===== config.mk =====
export PLATFORM = ihp-sg13g2
export DESIGN_NAME = seg_scan_display
export DESIGN_NICKNAME = d
export VERILOG_FILES = /design/src/rtl/seg_scan_display.sv
export SDC_FILE = /design/constraint.sdc
export NUM_CORES = 1
export LEC_CHECK = 0
export CAP_MARGIN = 20
export CORE_MARGIN = 20
export CORE_UTILIZATION = 55
export CTS_CLUSTER_DIAMETER = 120
export DETAILED_ROUTE_END_ITERATION = 6
export DONT_BUFFER_PORTS = 1
export PLACE_DENSITY = 0.74
export SLEW_MARGIN = 0
export SYNTH_ARGS = -nofsm -noshare
export SYNTH_HDL_FRONTEND = slang
export SYNTH_SLANG_ARGS = --single-unit

===== constraint.sdc =====
create_clock -name clk -period 4.06 [get_ports clk]
set_input_delay 0.812 -clock clk [delete_from_list [all_inputs] [get_ports clk]]
set_output_delay 0.812 -clock clk [all_outputs]
set_load 0.03 [all_outputs]

===== src/rtl/seg_scan_display.sv =====
// Byte-to-decimal display stage: sequential double-dabble converter feeding a 4-digit
// common-anode seven-segment scanner. Optional build macro: SEG_LEADING_ZERO_BLANK_EN.
module seg_scan_display #(
  parameter int CLK_DIV = 1000
) (
  input  logic       clk,
  input  logic       reset,
  input  logic [7:0] value,
  input  logic [1:0] sel,
  output logic [3:0] an,
  output logic [7:0] seg,
  output logic       busy
);

  localparam int CNT_W = $clog2(CLK_DIV);
  localparam logic [CNT_W-1:0] SCAN_LAST = CNT_W'(CLK_DIV - 1);

  typedef enum logic [1:0] {
    IDLE,
    SHIFT,
    DONE
  } state_t;

  state_t           state_q, state_d;
  logic [7:0]       bin_q, bin_d;
  logic [11:0]      bcd_q, bcd_d;
  logic [2:0]       cnt_q, cnt_d;
  logic [7:0]       cap_q, cap_d;
  logic [7:0]       shown_q, shown_d;
  logic [3:0]       d0_q, d0_d;
  logic [3:0]       d1_q, d1_d;
  logic [3:0]       d2_q, d2_d;
  logic [CNT_W-1:0] scan_q, scan_d;
  logic [1:0]       idx_q, idx_d;
  logic [3:0]       an_q, an_d;
  logic [7:0]       seg_q, seg_d;

  logic [11:0]      bcd_adj;
  logic [19:0]      shifted;
  logic [3:0]       cur_digit;
  logic             blank;

  function automatic logic [3:0] add3(input logic [3:0] n);
    return (n >= 4'd5) ? n + 4'd3 : n;
  endfunction

  function automatic logic [7:0] seg_code(input logic [3:0] d);
    logic [7:0] code;
    case (d)
      4'd0:    code = 8'hC0;
      4'd1:    code = 8'hF9;
      4'd2:    code = 8'hA4;
      4'd3:    code = 8'hB0;
      4'd4:    code = 8'h99;
      4'd5:    code = 8'h92;
      4'd6:    code = 8'h82;
      4'd7:    code = 8'hF8;
      4'd8:    code = 8'h80;
      4'd9:    code = 8'h90;
      default: code = 8'hFF;
    endcase
    return code;
  endfunction

  // Double-dabble step: correct each BCD nibble, then shift the whole {bcd,bin} window.
  always_comb begin
    bcd_adj = {add3(bcd_q[11:8]), add3(bcd_q[7:4]), add3(bcd_q[3:0])};
    shifted = {bcd_adj, bin_q} << 1;
  end

  always_comb begin
    state_d = state_q;
    bin_d   = bin_q;
    bcd_d   = bcd_q;
    cnt_d   = cnt_q;
    cap_d   = cap_q;
    shown_d = shown_q;
    d0_d    = d0_q;
    d1_d    = d1_q;
    d2_d    = d2_q;
    case (state_q)
      IDLE: begin
        if (value != shown_q) begin
          bin_d   = value;
          cap_d   = value;
          bcd_d   = 12'd0;
          cnt_d   = 3'd0;
          state_d = SHIFT;
        end
      end
      SHIFT: begin
        bcd_d = shifted[19:8];
        bin_d = shifted[7:0];
        cnt_d = cnt_q + 3'd1;
        if (cnt_q == 3'd7) begin
          state_d = DONE;
        end
      end
      DONE: begin
        d0_d    = bcd_q[3:0];
        d1_d    = bcd_q[7:4];
        d2_d    = bcd_q[11:8];
        shown_d = cap_q;
        state_d = IDLE;
      end
      default: state_d = IDLE;
    endcase
  end

  always_comb begin
    scan_d = scan_q + CNT_W'(1);
    idx_d  = idx_q;
    if (scan_q == SCAN_LAST) begin
      scan_d = '0;
      idx_d  = idx_q + 2'd1;
    end

    case (idx_q)
      2'd0:    cur_digit = d0_q;
      2'd1:    cur_digit = d1_q;
      2'd2:    cur_digit = d2_q;
      default: cur_digit = {2'b00, sel};
    endcase

`ifdef SEG_LEADING_ZERO_BLANK_EN
    // Only the tens and hundreds positions are suppressed; ones and select always show.
    blank = ((idx_q == 2'd2) && (d2_q == 4'd0)) ||
            ((idx_q == 2'd1) && (d2_q == 4'd0) && (d1_q == 4'd0));
`else
    blank = 1'b0;
`endif

    an_d  = ~(4'b0001 << idx_q);
    seg_d = blank ? 8'hFF : seg_code(cur_digit);
  end

  always_ff @(posedge clk or posedge reset) begin
    if (reset) begin
      state_q <= IDLE;
      bin_q   <= 8'd0;
      bcd_q   <= 12'd0;
      cnt_q   <= 3'd0;
      cap_q   <= 8'd0;
      shown_q <= 8'd0;
      d0_q    <= 4'd0;
      d1_q    <= 4'd0;
      d2_q    <= 4'd0;
      scan_q  <= '0;
      idx_q   <= 2'd0;
      an_q    <= 4'b1111;
      seg_q   <= 8'hFF;
    end else begin
      state_q <= state_d;
      bin_q   <= bin_d;
      bcd_q   <= bcd_d;
      cnt_q   <= cnt_d;
      cap_q   <= cap_d;
      shown_q <= shown_d;
      d0_q    <= d0_d;
      d1_q    <= d1_d;
      d2_q    <= d2_d;
      scan_q  <= scan_d;
      idx_q   <= idx_d;
      an_q    <= an_d;
      seg_q   <= seg_d;
    end
  end

  assign an   = an_q;
  assign seg  = seg_q;
  assign busy = (state_q != IDLE);

endmodule


==> summary.md <==
| Metric | Value |
|---|---|
| Status | `complete, but fails checks` |
| Failing checks | `fanout limit` |
| CORE AREA | `11,000 um2` |
| Initial Util | `0.586` |
| Max-fanout violation count | `1` |
| Post-DRT Antenna Nets | `0` |
| GR Util All Layers | `0.0585` |
| Multi-input gate area | `2390 um2` |
| Tot Pwr | `2440 uW` |
| DIE AREA | `22,000 um2` |
| Die W | `148 um` |
| CP max-delay cell | `o21ai_1` |
| Max frequency | `536 MHz` |
| WL Metal2 | `5.01 mm` |
| Num CTS Buffers | `17` |
| Leak Pwr | `0.302 uW` |
| Drt pass-1 iters | `4` |
| DRT iter0 DRCs | `110` |
| Fin nets | `361` |
| Vias | `2,277` |
| WP data required | `4.28 ns` |
| CTS resizes | `0` |
| Tapcells | `0` |
| WL final | `8.79 mm` |
| Max Buffers Root-to-Sink | `2` |
| Worst-skew pair later-pin latency | `0.33 ns` |
| Port Buf Inserts | `0` |
| Finish-stage setup viols | `0` |
| # diodes | `0` |
| I/O pin count | `25` |
| Startpoint types | `input port` |
| Largest net degree at the start of global routing | `17` |
| Final period utilization | `0.459` |
| Avg WL per Cell | `25.0 um` |
| Post-synthesis cell count | `322` |
| Max Cap Viol | `0` |
| Syn avg cell area | `20.0 um2` |
| Final setup TNS | `0 ns` |
| CP endpoint kind | `flip-flop` |
| Clk_skew | `0.00339 ns` |
| Root buffer cell | `buf_4` |
| Syn_nets | `334` |
| Peak supply drop | `2.41 mV` |
| CP top delay family | `compound AO/OA/AOI/OAI gates` |
| Synth top area cells | `dfrbpq_1 (58%), mux2_1 (9.0%), o21ai_1 (3.4%)` |
| Pwr dens | `357 nW/um2` |
| Worst-margin pin slew | `0.384 ns` |
| CTS tree | `done` |
| Residual DRC | `0` |
| Min cycle time layout | `1.86 ns` |
| Seq/Total Area, Yosys | `0.577` |
| Htree depth | `4` |
| Initial antenna violation count | `0` |
| Slew Viols, Final | `0` |
| Setup repair bufs after CTS | `0` |
| Path type of the worst min-delay path | `flip-flop to flip-flop` |
| Largest area contributor in the synthesized netlist | `dfrbpq_1` |
| CP Class | `input port to flip-flop` |
| Worst slew margin | `0.847` |
| Fill count | `546` |
| # rows | `27` |
| Register area | `3720 um2` |
| Post-DP HPWL | `6.42 mm` |
| CTS Hold Bufs | `0` |
| Metal4 routed WL | `100 um` |
| Vias per cell | `6.49` |
| Vias in the first global route | `2,346` |
| Share of the synthesized area in the top cell type | `0.577` |
| RD Place Congestion | `0.462` |
| Chip height | `148 um` |
| Critical path data arrival time | `2.08 ns` |
| Share of cells above drive strength 1 | `0.0712` |
| Num Clock Sinks | `76` |
| CP Cell Sequence | `xnor2_1 > nand4_1 > o21ai_1 > buf_1 > mux2_1` |
| Length of routed Metal3 wiring | `3.68 mm` |
| Hold Fails Final Rpt | `0` |
| Final cell count without fillers | `351` |
| Grt total ovfl | `0` |
| DP Cell Count | `330` |
| Area growth, synth to finish | `5.90%` |
| CP max FO | `7` |
| First-pass GRT wire length | `14.4 mm` |
| Seq cells post-synth | `76` |
| Clock-pin slew on the worst setup and hold paths | `0.03 ns` |
| Post-Syn Area | `6450 um2` |
| RSZ-0062 raised after global routing | `false` |
| YS warnings | `2` |
| CP bufs+invs | `1` |
| Worst path max stage delay | `0.42 ns` |
| Unique masters post-synth | `35` |
-- layout make-up --
cell class,count,share of cell area
Tie cell,1,0.00106
Multi-Input combinational cell,204,0.349
Clock buffer,17,0.0573
Inverter,28,0.0223
Clock inverter,4,0.00319
Sequential cell,76,0.545
Timing Repair Buffer,21,0.0223
-- sequential cells by signal (all words and copies together) (netlist names), 3 cells and up --
| register | flops |
|---|---|
| an | 4 |
| bcd_q | 12 |
| bin_q | 8 |
| cap_q | 8 |
| cnt_q | 3 |
| d0_q | 4 |
| d1_q | 4 |
| d2_q | 4 |
| scan_q | 10 |
| seg | 7 |
| shown_q | 8 |
-- Yosys cell counts, drive strengths merged --
cell type and instances:
inv 28, and3 1, nor2b 3, nand2 15, buf 13, and2 5, nand3b 1, a221oi 1
tiehi 1, mux2 33, nand2b 7, and4 1, o21ai 24, nor4 1, nand4 6, or2 5
a22oi 8, a21o 17, dfrbpq 76, a21oi 12, xnor2 12, xor2 9, nand3 5, nor3 6
mux4 2, nor2 30
-- cells by family (layout without fill, tap and decap cells) --
| family | after synthesis | in the layout | share of synthesized area |
|---|---|---|---|
| AOI/OAI and AO/OA | 62 | 62 | 0.101 |
| other | 1 | 1 | 0.00112 |
| buffers and inverters | 41 | 70 | 0.0523 |
| muxes | 35 | 35 | 0.105 |
| and+or+nand+nor | 86 | 86 | 0.117 |
| xor gates and xnor gates | 21 | 21 | 0.0472 |
| DFF | 76 | 76 | 0.577 |
-- path summary, 6_finish.rpt --
path / startpoint / end / slack (ns) / depth (start not counted)
min in group asynchronous: reset / bin_q[6] / 0.76 / 1
max in group asynchronous: reset / an[0] / 2.60 / 4
max: value[7] / cap_q[6] / 2.20 / 5
max reg2reg: shown_q[7] / cap_q[6] / 2.45 / 5
min reg2reg: scan_q[4] / scan_q[4] / 0.29 / 1
min: scan_q[4] / scan_q[4] / 0.29 / 1
-- power by group --
part,switching [uW],internal [uW],total (uW)
sequential,116,1360,1470
clock,190,300,490
combinational,242,238,479
-- metal layers --
metal   vias up  share of wire  track usage
Metal1     1207              -            -
Metal2     1044           0.57        0.156
Metal3       26           0.42       0.0867
Metal4        0          0.011            0
Metal5        -              0            0
-- through the flow --
stage / area, um2 / utilization / hold WS, ns / worst slack [ns]
global placement: 6420 / 0.583 / 0.279 / 1.95
global route: 6830 / 0.620 / 0.307 / 2.07
finish: 6830 / 0.620 / 0.291 / 2.20
floorplan: 6450 / - / 0.263 / 1.72
detailed placement: 6420 / 0.583 / 0.282 / 1.85
CTS: 6830 / 0.620 / 0.291 / 2.21
-- worst reg2reg max path: cells and delay by family (launching register included) --
kind / cells / stage delay [ns]
and+or+nand+nor: 1 / 0.35
muxes: 1 / 0.19
DFF: 1 / 0.20
xor gates and xnor gates: 1 / 0.10
AOI/OAI and AO/OA: 1 / 0.42
buffers and inverters: 1 / 0.23
-- cells in the final DEF (no fill, tap or decap), types with 9 or more instances in the layout --
master    synthesis  final
dfrbpq_1         76     76
inv_1            28     32
mux2_1           32     32
nor2_1           28     28
o21ai_1          24     24
buf_1             4     21
a21o_1           17     17
buf_8             4     16
nand2_1          14     14
xnor2_1          12     12
a21oi_1          11     11
xor2_1            9      9
(Power assumes the default switching activity.)
